File: src/rtl/fifo_rd_packer.sv
// rtl/fifo_rd_packer.sv - FIFO read-side drain that packs PACK_RATIO entries per output word
//
// Pops DATA_WIDTH-bit entries from a 1-cycle-latency FIFO read port and packs
// PACK_RATIO of them into one OUT_WIDTH word on a valid/ready stream. A flush
// request forces any partial word out with a keep mask and out_last set.
//
// Ports:
//   rd_clk, rd_rst_n   clock, asynchronous active-low reset
//   rd_en              FIFO pop request (combinational)
//   rd_data, empty     FIFO read data (valid the cycle after rd_en) and empty flag
//   flush              request to emit the partial word
//   out_valid/ready    output stream handshake
//   out_data           packed word, first-popped entry in the low slot
//   out_keep           per-slot valid mask
//   out_last           word produced by a flush
//   flush_done         one-cycle pulse when a flush completes
module fifo_rd_packer #(
   parameter int DATA_WIDTH = 8,
   parameter int PACK_RATIO = 4,
   localparam int OUT_WIDTH = DATA_WIDTH * PACK_RATIO
) (
   input  logic                  rd_clk,
   input  logic                  rd_rst_n,
   output logic                  rd_en,
   input  logic [DATA_WIDTH-1:0] rd_data,
   input  logic                  empty,
   input  logic                  flush,
   output logic                  out_valid,
   input  logic                  out_ready,
   output logic [OUT_WIDTH-1:0]  out_data,
   output logic [PACK_RATIO-1:0] out_keep,
   output logic                  out_last,
   output logic                  flush_done
);

   localparam int CNT_W = $clog2(PACK_RATIO + 1);
   localparam logic [CNT_W-1:0] CNT_FULL = CNT_W'(PACK_RATIO);

   typedef enum logic {ST_RUN, ST_FLUSH} state_t;

   state_t                state_q, state_d;
   logic [CNT_W-1:0]      cnt_q, cnt_d;
   logic                  inflight_q, inflight_d;
   logic [DATA_WIDTH-1:0] slot_q [PACK_RATIO];
   logic [DATA_WIDTH-1:0] slot_d [PACK_RATIO];
   logic                  out_valid_q, out_valid_d;
   logic [OUT_WIDTH-1:0]  out_data_q, out_data_d;
   logic [PACK_RATIO-1:0] out_keep_q, out_keep_d;
   logic                  out_last_q, out_last_d;

   logic                  out_free;
   logic                  load;
   logic                  load_last;
   logic [PACK_RATIO-1:0] load_keep;
   logic [CNT_W:0]        pending;

   // Entries already captured plus the one still in the FIFO read pipeline;
   // popping stops once these would fill the accumulator.
   assign pending  = {1'b0, cnt_q} + {{CNT_W{1'b0}}, inflight_q};
   assign out_free = !out_valid_q || out_ready;
   // Gated by reset so the pop request is low while reset is held.
   assign rd_en    = rd_rst_n && !empty && (state_q == ST_RUN) && (pending < {1'b0, CNT_FULL});

   always_comb begin
      state_d     = state_q;
      cnt_d       = cnt_q;
      slot_d      = slot_q;
      inflight_d  = rd_en;
      out_valid_d = out_valid_q;
      out_data_d  = out_data_q;
      out_keep_d  = out_keep_q;
      out_last_d  = out_last_q;
      flush_done  = 1'b0;
      load        = 1'b0;
      load_last   = 1'b0;
      load_keep   = '1;

      if (out_valid_q && out_ready) begin
         out_valid_d = 1'b0;
      end

      if (inflight_q) begin
         for (int i = 0; i < PACK_RATIO; i++) begin
            if (cnt_q == CNT_W'(i)) begin
               slot_d[i] = rd_data;
            end
         end
         // Completing entry goes straight to the output when it can;
         // otherwise the full word is parked with cnt == PACK_RATIO.
         if ((cnt_q == CNT_FULL - CNT_W'(1)) && out_free) begin
            load  = 1'b1;
            cnt_d = '0;
         end else begin
            cnt_d = cnt_q + CNT_W'(1);
         end
      end else if ((state_q == ST_RUN) && (cnt_q == CNT_FULL) && out_free) begin
         load  = 1'b1;
         cnt_d = '0;
      end

      if (state_q == ST_RUN) begin
         if (flush) begin
            state_d = ST_FLUSH;
         end
      end else if (!inflight_q) begin
         if (cnt_q == '0) begin
            flush_done = 1'b1;
            state_d    = ST_RUN;
         end else if (out_free) begin
            load       = 1'b1;
            load_last  = 1'b1;
            cnt_d      = '0;
            flush_done = 1'b1;
            state_d    = ST_RUN;
            for (int i = 0; i < PACK_RATIO; i++) begin
               load_keep[i] = (CNT_W'(i) < cnt_q);
            end
         end
      end

      if (load) begin
         out_valid_d = 1'b1;
         out_keep_d  = load_keep;
         out_last_d  = load_last;
         // Slots outside the keep mask may hold bytes of an older word.
         for (int i = 0; i < PACK_RATIO; i++) begin
            out_data_d[i*DATA_WIDTH +: DATA_WIDTH] = load_keep[i] ? slot_d[i] : '0;
         end
      end
   end

   always_ff @(posedge rd_clk or negedge rd_rst_n) begin
      if (!rd_rst_n) begin
         state_q     <= ST_RUN;
         cnt_q       <= '0;
         inflight_q  <= 1'b0;
         out_valid_q <= 1'b0;
         out_data_q  <= '0;
         out_keep_q  <= '0;
         out_last_q  <= 1'b0;
         for (int i = 0; i < PACK_RATIO; i++) begin
            slot_q[i] <= '0;
         end
      end else begin
         state_q     <= state_d;
         cnt_q       <= cnt_d;
         inflight_q  <= inflight_d;
         out_valid_q <= out_valid_d;
         out_data_q  <= out_data_d;
         out_keep_q  <= out_keep_d;
         out_last_q  <= out_last_d;
         slot_q      <= slot_d;
      end
   end

   assign out_valid = out_valid_q;
   assign out_data  = out_data_q;
   assign out_keep  = out_keep_q;
   assign out_last  = out_last_q;

endmodule
File: config.mk
export PLATFORM = ihp-sg13g2
export DESIGN_NAME = fifo_rd_packer
export DESIGN_NICKNAME = d
export VERILOG_FILES = /design/src/rtl/fifo_rd_packer.sv
export SDC_FILE = /design/constraint.sdc
export NUM_CORES = 1
export LEC_CHECK = 0
export BUFFER_PORTS_ARGS = -buffer_cell sg13g2_buf_2
export CORE_ASPECT_RATIO = 0.5
export CORE_MARGIN = 24
export CORE_UTILIZATION = 45
export CTS_BUF_LIST = sg13g2_buf_2
export CTS_CLUSTER_DIAMETER = 50
export CTS_CLUSTER_SIZE = 6
export DETAILED_ROUTE_END_ITERATION = 10
export PLACE_DENSITY = 0.67
export SYNTH_ARGS = -nofsm -noshare
export SYNTH_HDL_FRONTEND = slang
export SYNTH_SLANG_ARGS = --single-unit
File: constraint.sdc
create_clock -name rd_clk -period 1.24 [get_ports rd_clk]
set_input_delay 0.186 -clock rd_clk [delete_from_list [all_inputs] [get_ports rd_clk]]
set_output_delay 0.186 -clock rd_clk [all_outputs]
set_load 0.02 [all_outputs]
==> results of run 1 <==
## per-stage QoR
stage	setup slack [ns]	setup TNS [ns]	hold WS (ns)	util
floorplan	0.172	0	0.279	-
CTS	0.0112	0	0.0215	0.532
detailed placement	-0.00453	-0.00453	0.281	0.515
finish	0.0314	0	0.0913	0.546
global placement	0.0749	0	0.280	0.515
global route	-0.0724	-0.332	0.0469	0.546
## worst max-delay path: cells and delay by family (launching register included)
family,cells,cell delay (ns)
simple gates,2,0.29
flops,1,0.22
buf+inv,1,0.10
compound gates,1,0.09
## metal layers
metal   track usage  wire length [um]
Metal2        0.146              6410
Metal5            0                43
Metal4            0               254
Metal3       0.0915              5080
## power breakdown
| group | internal (mW) | switching [mW] | total (mW) |
|---|---|---|---|
| logic | 1.39 | 1.52 | 2.91 |
| clock network | 0.278 | 0.515 | 0.794 |
| registers | 4.65 | 0.277 | 4.92 |
| total | 6.31 | 2.31 | 8.62 |
## kinds of logic (layout without fill, tap and decap cells)
logic type	after synthesis	count (layout)	share of synthesized area
compound gates	64	64	0.0952
xor+xnor	2	2	0.00470
buf+inv	25	143	0.0626
flops	75	75	0.595
mux	40	40	0.118
simple gates	82	82	0.125
## final cells by class
type | count | share of cell area
multi-input combinational | 188 | 0.298
timing repair buffer | 115 | 0.159
clock inverter | 5 | 0.00379
clock buffer | 17 | 0.0215
inverter | 6 | 0.00455
sequential | 75 | 0.513
## worst max-delay path by stage
stage	start	to	slack [ns]
after floorplan	cnt_q[1]	out_data[0]	0.17
after global placement	inflight_q	out_data[18]	0.07
after detailed placement	inflight_q	out_data[5]	-0.005
after CTS	cnt_q[0]	flush_done	0.01
after global routing	cnt_q[1]	flush_done	-0.07
final	cnt_q[1]	flush_done	0.03
## what timing repair did
action	CTS	global route
hold endpoints to repair	1	1
hold buffers	1	1
resized for setup	9	12
setup buffers	0	13
setup endpoints to repair	4	31
pin swaps	0	7
## registers in the layout (all words and copies together) (netlist names)
signal and count:
cnt_q 3, inflight_q 1, out_data 32, out_keep 4, out_last 1, out_valid 1, slot_q 32, state_q 1
## layout by cell type, fill, tap and decap left out
cell type and n:
a21oi_2 2, dlygate4sd3_1 2, xor2_1 1, buf_2 77, dfrbpq_1 71, o21ai_1 32, or2_1 2, nor2_1 8
a21oi_1 29, xnor2_1 1, nand2b_1 7, and3_1 1, nand2_2 1, inv_1 11, nand2_1 26, nor4_2 4
nor2b_1 1, buf_4 7, mux2_1 40, buf_8 8, dfrbpq_2 4, buf_1 38, nand4_1 16, or3_1 1
a22oi_1 1, nor2b_2 3, nand2b_2 1, nand3_1 9, nand3b_1 2
==> flow_summary.json, run 1 <==
{
  "worstMarginPinSlew_ns": 0.226,
  "track_usage": 0.0579,
  "gp_congestion": 0.492,
  "cp-start-kind": "flop",
  "synthCells": 288,
  "dieArea_sq_um": 28000,
  "clock_sinks": 75,
  "fin_crit_ns": 1.21,
  "synth_warnings": 1,
  "r2r_slack_ns": 0.03,
  "grt_max_degree": 17,
  "synth_ff_type": "dfrbpq_1",
  "start_util": 0.470,
  "grt_pass1_wl_um": 18400,
  "finalHoldViolations": 0,
  "ys_ff_latch": 75,
  "layout.nets": 416,
  "slowest_delay_ns": 0.22,
  "synth_common_cells": "75 x dfrbpq_1, 40 x mux2_1, 32 x o21ai_1, 30 x a21oi_1, 26 x nand2_1",
  "core_area_sq_um": 13100,
  "postRouteAntennaNets": 0,
  "setup.worst_path.class": "reg -> out",
  "min_path_type": "in -> async",
  "worst_slew_margin_rel": 0.910,
  "drv_fanout": 1,
  "cts_made_buffers": 17,
  "synthTopCellsByArea": "dfrbpq_1 59%, mux2_1 12%, o21ai_1 4.7%",
  "htreeDepth": 4,
  "netlist-cell-type-count": 28,
  "cts_tree": "built",
  "ys_seq_area_frac": 0.595,
  "violations": "fanout limit",
  "yosysTopAreaCellShare": 0.595,
  "p_leak_nw": 417,
  "io_pins": 53,
  "num_vias": 2522,
  "cp_data_arrival_time_ns": 1.02,
  "multi_input_area_sq_um": 2140,
  "post-synth-top-area-cell": "dfrbpq_1",
  "finalMaxSlewViolations": 0,
  "cp-end-kind": "output pin",
  "postPlaceCellArea_sq_um": 6770,
  "rsz0062_at_grt": "true",
  "fill_cells": 706,
  "max_cap_viol_count": 0,
  "period_share": 0.975,
  "chipWidth_um": 214,
  "cp_cell_sequence": "or2_1 -> o21ai_1 -> nor2b_2 -> buf_8",
  "layout-drive-gt1-share": 0.264,
  "rows": 21,
  "crit_required_ns": 1.05,
  "seq_area_sq_um": 3680,
  "die_h_um": 131,
  "clock_latency_ns": 0.33,
  "avgSynthCellArea_sq_um": 21.4,
  "vias_per_cell": 6.21,
  "gr-total-overflow": 0,
  "power_density_nw_per_um2": 1200,
  "synth.most_common_cell": "dfrbpq_1",
  "postLayoutCellArea_sq_um": 7180,
  "drc_errors": 0,
  "grt_pass1_vias": 2704,
  "clock_path_buffers": 2,
  "drtPass1Iterations": 4,
  "ir_worst_vdd_mv": 6.24,
  "synth_area_sq_um": 6180,
  "clock_skew_ns": 0.0125,
  "slowest_stage": "dfrbpq_2",
  "place_hpwl_um": 8990,
  "taps": 0,
  "status": "finished, violations left",
  "timing.fmax_mhz": 827,
  "syn_nets": 301,
  "grt_antenna_before_repair": 0,
  "diodes": 0,
  "wire_per_inst_um": 29.0,
  "final-instance-count-excl-fill": 406,
  "dp.cells": 370,
  "area_growth_pct": 16.3,
  "fin_total_pwr_mw": 8.62,
  "drt_iter0_drc": 188,
  "path_clk_slew_ns": 0.07,
  "setup_viol": 0,
  "r2r-end": "out_data[0]",
  "rr_worst_depth": 7,
  "cts.root.buffer_cell": "buf_2",
  "worstReg2RegStart": "cnt_q[1]",
  "wl_um": 11800,
  "io_buffer_count": 52,
  "crit_fanout": 5
}
(Power assumes the default switching activity.)
==> run 2: changes to the inputs <==
--- a/config.mk
+++ b/config.mk
@@ -7,9 +7,9 @@
 export LEC_CHECK = 0
 export BUFFER_PORTS_ARGS = -buffer_cell sg13g2_buf_2
 export CORE_ASPECT_RATIO = 0.5
-export CORE_MARGIN = 24
+export CORE_MARGIN = 20
 export CORE_UTILIZATION = 45
-export CTS_BUF_LIST = sg13g2_buf_2
+export CTS_BUF_LIST = sg13g2_buf_16
 export CTS_CLUSTER_DIAMETER = 50
 export CTS_CLUSTER_SIZE = 6
 export DETAILED_ROUTE_END_ITERATION = 10
==> flow_summary.json, run 2 (synthesis gave the netlist of run 1 again) <==
{
  "status": "finished, violations left",
  "violations": "fanout limit",
  "finalHoldViolations": 0,
  "hold_depth": 2,
  "worstReg2RegStart": "cnt_q[1]",
  "worst_slew_margin_rel": 0.907,
  "worstMarginPinSlew_ns": 0.232,
  "layout.nets": 407,
  "clock_sinks": 75,
  "track_usage": 0.0626,
  "min_path_type": "in -> reg",
  "io_pins": 53,
  "period_share": 0.980,
  "timing.fmax_mhz": 823,
  "cts.root.buffer_cell": "buf_16",
  "crit_required_ns": 1.33,
  "cts_made_buffers": 17,
  "die_h_um": 123,
  "io_buffer_count": 52,
  "clock_skew_ns": 0.00444,
  "finalMaxSlewViolations": 0,
  "num_vias": 2531,
  "gr-total-overflow": 0,
  "clock_path_buffers": 2,
  "chipWidth_um": 206,
  "rows": 21,
  "crit_fanout": 5,
  "taps": 0,
  "setup.worst_path.class": "reg -> reg",
  "layout-drive-gt1-share": 0.252,
  "vias_per_cell": 6.38,
  "r2r-end": "out_data[29]",
  "setup_viol": 0,
  "min_to": "inflight_q",
  "ir_worst_vdd_mv": 16.2,
  "power_density_nw_per_um2": 1380,
  "core_area_sq_um": 13100,
  "cts_tree": "built",
  "cp_data_arrival_time_ns": 1.31,
  "dieArea_sq_um": 25300,
  "setup_tns_ns": 0,
  "p_leak_nw": 404,
  "drt_iter0_drc": 171,
  "hold_ws_ns": 0.119,
  "max_cap_viol_count": 0,
  "grt_pass1_wl_um": 17800,
  "layout_commonest_cell": "dfrbpq_1",
  "cp-end-kind": "flop",
  "grt_pass1_vias": 2660,
  "drc_errors": 0,
  "area_growth_pct": 24.1,
  "wire_per_inst_um": 29.5,
  "path_clk_slew_ns": 0.02,
  "place_hpwl_um": 8680,
  "rr_worst_depth": 6,
  "postRouteAntennaNets": 0,
  "gp_congestion": 0.473,
  "diodes": 0,
  "clock_latency_ns": 0.21,
  "cts_hold_buf": 0,
  "cp-start-kind": "flop",
  "fin_total_pwr_mw": 10.6,
  "grt_max_degree": 17,
  "htreeDepth": 4,
  "drv_fanout": 1,
  "wl_um": 11700,
  "drtPass1Iterations": 4,
  "worstHoldStart": "empty",
  "mostFrequentLayoutCells": "72 x dfrbpq_1, 63 x buf_2, 40 x mux2_1, 33 x buf_1, 32 x o21ai_1",
  "critPathLaunch": "cnt_q[1]",
  "start_util": 0.471,
  "fin_crit_ns": 1.21,
  "r2r_slack_ns": 0.03,
  "grt_antenna_before_repair": 0
}
run 2: cell types whose count changed in the layout (fill, tap and decap cells not counted), sizes merged:
| cell | previous run | this run |
|---|---|---|
| dlygate4sd3 | 2 | 0 |
| buf | 130 | 123 |
run 2: area by class of cell:
class                      instances  area (sq um)
multi-input combinational        188          2130
fill                             656          5440
clock buffer                      17           771
inverter                           6          32.7
clock inverter                     5          27.2
sequential                        75          3680
timing repair buffer             106          1030
run 2: worst max-delay path, cell delays in order (launching register included):
cell and delay, ns:
dfrbpq_1 0.22, or2_1 0.12, o21ai_1 0.09, o21ai_1 0.20, buf_4 0.17, buf_1 0.12, mux2_1 0.18
run 2: routing by layer:
metal	GRT usage	vias to the layer above	wire length [um]
Metal2	0.158	1192	6330
Metal5	0	-	0
Metal3	0.0991	43	5130
Metal1	-	1296	-
Metal4	0	0	231
run 2: worst max-delay path by stage:
stage	to	slack [ns]	cells past startpoint
floorplan	out_data[0]	0.17	8
finish	out_data[29]	0.03	6
detailed placement	out_data[16]	0.03	6
global placement	out_data[29]	0.07	6
global route	out_data[30]	-0.02	6
CTS	out_data[16]	0.02	6
run 2: what timing repair did:
item	CTS	global route
endpoints found under the setup margin	1	29
resized for setup	1	9
pin swaps	0	4
setup buffers	0	5
run 2: where the power goes:
part / switching [mW] / internal, mW
Clock: 0.805 / 1.99
Sequential: 0.291 / 4.68
Combinational: 1.49 / 1.36
run 2: through the flow:
| step | setup slack (ns) | cell area [sq um] | util | instances |
|---|---|---|---|---|
| 2_1_floorplan | 0.172 | 6180 | - | 288 |
| 3_3_place_gp | 0.0730 | 6770 | 0.517 | 370 |
| 3_5_place_dp | 0.0302 | 6770 | 0.517 | 370 |
| 4_1_cts | 0.0249 | 7580 | 0.578 | 392 |
| 5_1_grt | -0.0173 | 7670 | 0.585 | 397 |
| 6_report | 0.0254 | 7670 | 0.585 | 397 |
==> run 3: changes to the inputs <==
--- a/config.mk
+++ b/config.mk
@@ -6,14 +6,14 @@
 export NUM_CORES = 1
 export LEC_CHECK = 0
 export BUFFER_PORTS_ARGS = -buffer_cell sg13g2_buf_2
-export CORE_ASPECT_RATIO = 0.5
+export CORE_ASPECT_RATIO = 0.7
 export CORE_MARGIN = 20
 export CORE_UTILIZATION = 45
 export CTS_BUF_LIST = sg13g2_buf_16
 export CTS_CLUSTER_DIAMETER = 50
 export CTS_CLUSTER_SIZE = 6
 export DETAILED_ROUTE_END_ITERATION = 10
-export PLACE_DENSITY = 0.67
+export PLACE_DENSITY_LB_ADDON = 0.2
 export SYNTH_ARGS = -nofsm -noshare
 export SYNTH_HDL_FRONTEND = slang
 export SYNTH_SLANG_ARGS = --single-unit
==> flow_summary.json, run 3 (synthesis gave the netlist of run 1 again) <==
{
  "cp-end-kind": "flop",
  "drc_errors": 0,
  "period_share": 0.952,
  "cp_data_arrival_time_ns": 1.27,
  "crit_required_ns": 1.33,
  "crit_path_end": "out_data[19]",
  "rows": 25,
  "grt_antenna_before_repair": 0,
  "r2r-end": "out_data[19]",
  "crit_family": "simple AND/OR/NAND/NOR gates",
  "cp_cell_sequence": "nand2b_2 -> buf_1 -> nor4_2 -> buf_4 -> a21oi_1 -> mux2_1",
  "slowest_delay_ns": 0.21,
  "gr-total-overflow": 0,
  "area_growth_pct": 24.9,
  "cts_tree": "built",
  "vias_per_cell": 6.17,
  "core_area_sq_um": 13200,
  "die_h_um": 138,
  "layout-drive-gt1-share": 0.246,
  "dieArea_sq_um": 24800,
  "pre_cts_ws_ns": 0.0180,
  "wire_per_inst_um": 28.2,
  "mostFrequentLayoutCells": "73 x dfrbpq_1, 61 x buf_2, 44 x buf_1, 40 x mux2_1, 32 x o21ai_1",
  "start_util": 0.468,
  "power_density_nw_per_um2": 1370,
  "finalHoldViolations": 0,
  "io_pins": 53,
  "p_leak_nw": 403,
  "postPlaceCellArea_sq_um": 6840,
  "critPathBufInv": 2,
  "taps": 0,
  "worst_slew_margin_rel": 0.906,
  "min_path_type": "in -> reg",
  "cts.root.buffer_cell": "buf_16",
  "status": "finished, violations left",
  "chipWidth_um": 180,
  "clock_latency_ns": 0.22,
  "rr_worst_depth": 6,
  "postLayoutCellArea_sq_um": 7710,
  "cp_num_cells": 6,
  "clock_path_buffers": 2,
  "track_usage": 0.0636,
  "io_buffer_count": 52,
  "violations": "fanout limit",
  "drv_fanout": 1,
  "cts_hold_buf": 0,
  "clock_skew_ns": 0.00835,
  "diodes": 0,
  "postRouteAntennaNets": 0,
  "finalMaxSlewViolations": 0,
  "critPathLaunch": "inflight_q",
  "timing.fmax_mhz": 847,
  "num_vias": 2512,
  "worstMarginPinSlew_ns": 0.237,
  "max_cap_viol_count": 0,
  "clock_sinks": 75,
  "drtPass1Iterations": 4,
  "fin_total_pwr_mw": 10.6,
  "setup_ws_ns": 0.0590,
  "layout_commonest_cell": "dfrbpq_1",
  "drt_iter0_drc": 91,
  "htreeDepth": 4,
  "ir_worst_vdd_mv": 17.1,
  "worstReg2RegStart": "inflight_q",
  "cp-start-kind": "flop",
  "grt_pass1_vias": 2721,
  "fin_crit_ns": 1.18,
  "wl_um": 11500,
  "rsz0062_at_grt": "true",
  "slowest_stage": "dfrbpq_2",
  "path_clk_slew_ns": 0.02,
  "grt_max_degree": 17,
  "layout.nets": 417,
  "crit_fanout": 8,
  "grt_pass1_wl_um": 17500,
  "setup.worst_path.class": "reg -> reg",
  "setup_viol": 0,
  "final_util": 0.584,
  "place_hpwl_um": 8700,
  "cts_made_buffers": 17,
  "gp_congestion": 0.504,
  "r2r_slack_ns": 0.06
}
run 3: cell types whose count changed in the layout (fill, tap and decap cells not counted), sizes merged:
cell and delta:
buf +10
run 3: how the worst min path moves through the flow:
stage                start     endpoint  slack (ns)  cells after the start
6_report             flush      state_q        0.15                      3
5_1_grt              flush      state_q        0.12                      3
4_1_cts              empty   inflight_q         0.1                      2
3_5_place_dp   out_keep[0]  out_keep[0]        0.28                      1
3_3_place_gp   out_keep[3]  out_keep[3]        0.28                      2
2_1_floorplan     rd_rst_n     cnt_q[0]        0.28                      0
run 3: cell type report:
class | count | area, sq um
Fill cell | 684 | 5490
Sequential cell | 75 | 3680
Multi-Input combinational cell | 188 | 2130
Timing Repair Buffer | 116 | 1070
Clock buffer | 17 | 771
Inverter | 6 | 32.7
Clock inverter | 5 | 27.2
run 3: where the power goes:
group	total [mW]	internal [mW]	switching [mW]
sequential	4.97	4.68	0.298
combinational	2.80	1.33	1.47
clock	2.79	1.99	0.802
total	10.6	7.99	2.57
run 3: routing by layer:
metal | GRT usage | vias up | wire length, um | part of all wire
Metal5 | 0 | - | 0 | 0
Metal2 | 0.134 | 1165 | 5360 | 0.47
Metal4 | 0 | 0 | 105 | 0.0091
Metal1 | - | 1321 | - | -
Metal3 | 0.121 | 26 | 6020 | 0.52
run 3: timing repair:
action                     in CTS  in global routing
pin swaps                       0                  7
setup endpoints to repair       2                 30
resized for setup               2                 10
hold endpoints to repair        0                  0
setup buffers                   0                  4
run 3: worst register-to-register path, delay by kind of cell (launching register included):
family          cells  stage delay, ns
compound gates      1            0.05
buf+inv             2            0.34
flops               1            0.21
simple gates        2            0.34
mux                 1            0.13
run 3: metrics by stage:
| step | TNS (ns) | hold WS (ns) | cells |
|---|---|---|---|
| global placement | 0 | 0.277 | 381 |
| CTS | 0 | 0.0955 | 403 |
| global route | -0.0654 | 0.123 | 407 |
| detailed placement | 0 | 0.276 | 381 |
| floorplan | 0 | 0.279 | 288 |
| finish | 0 | 0.145 | 407 |
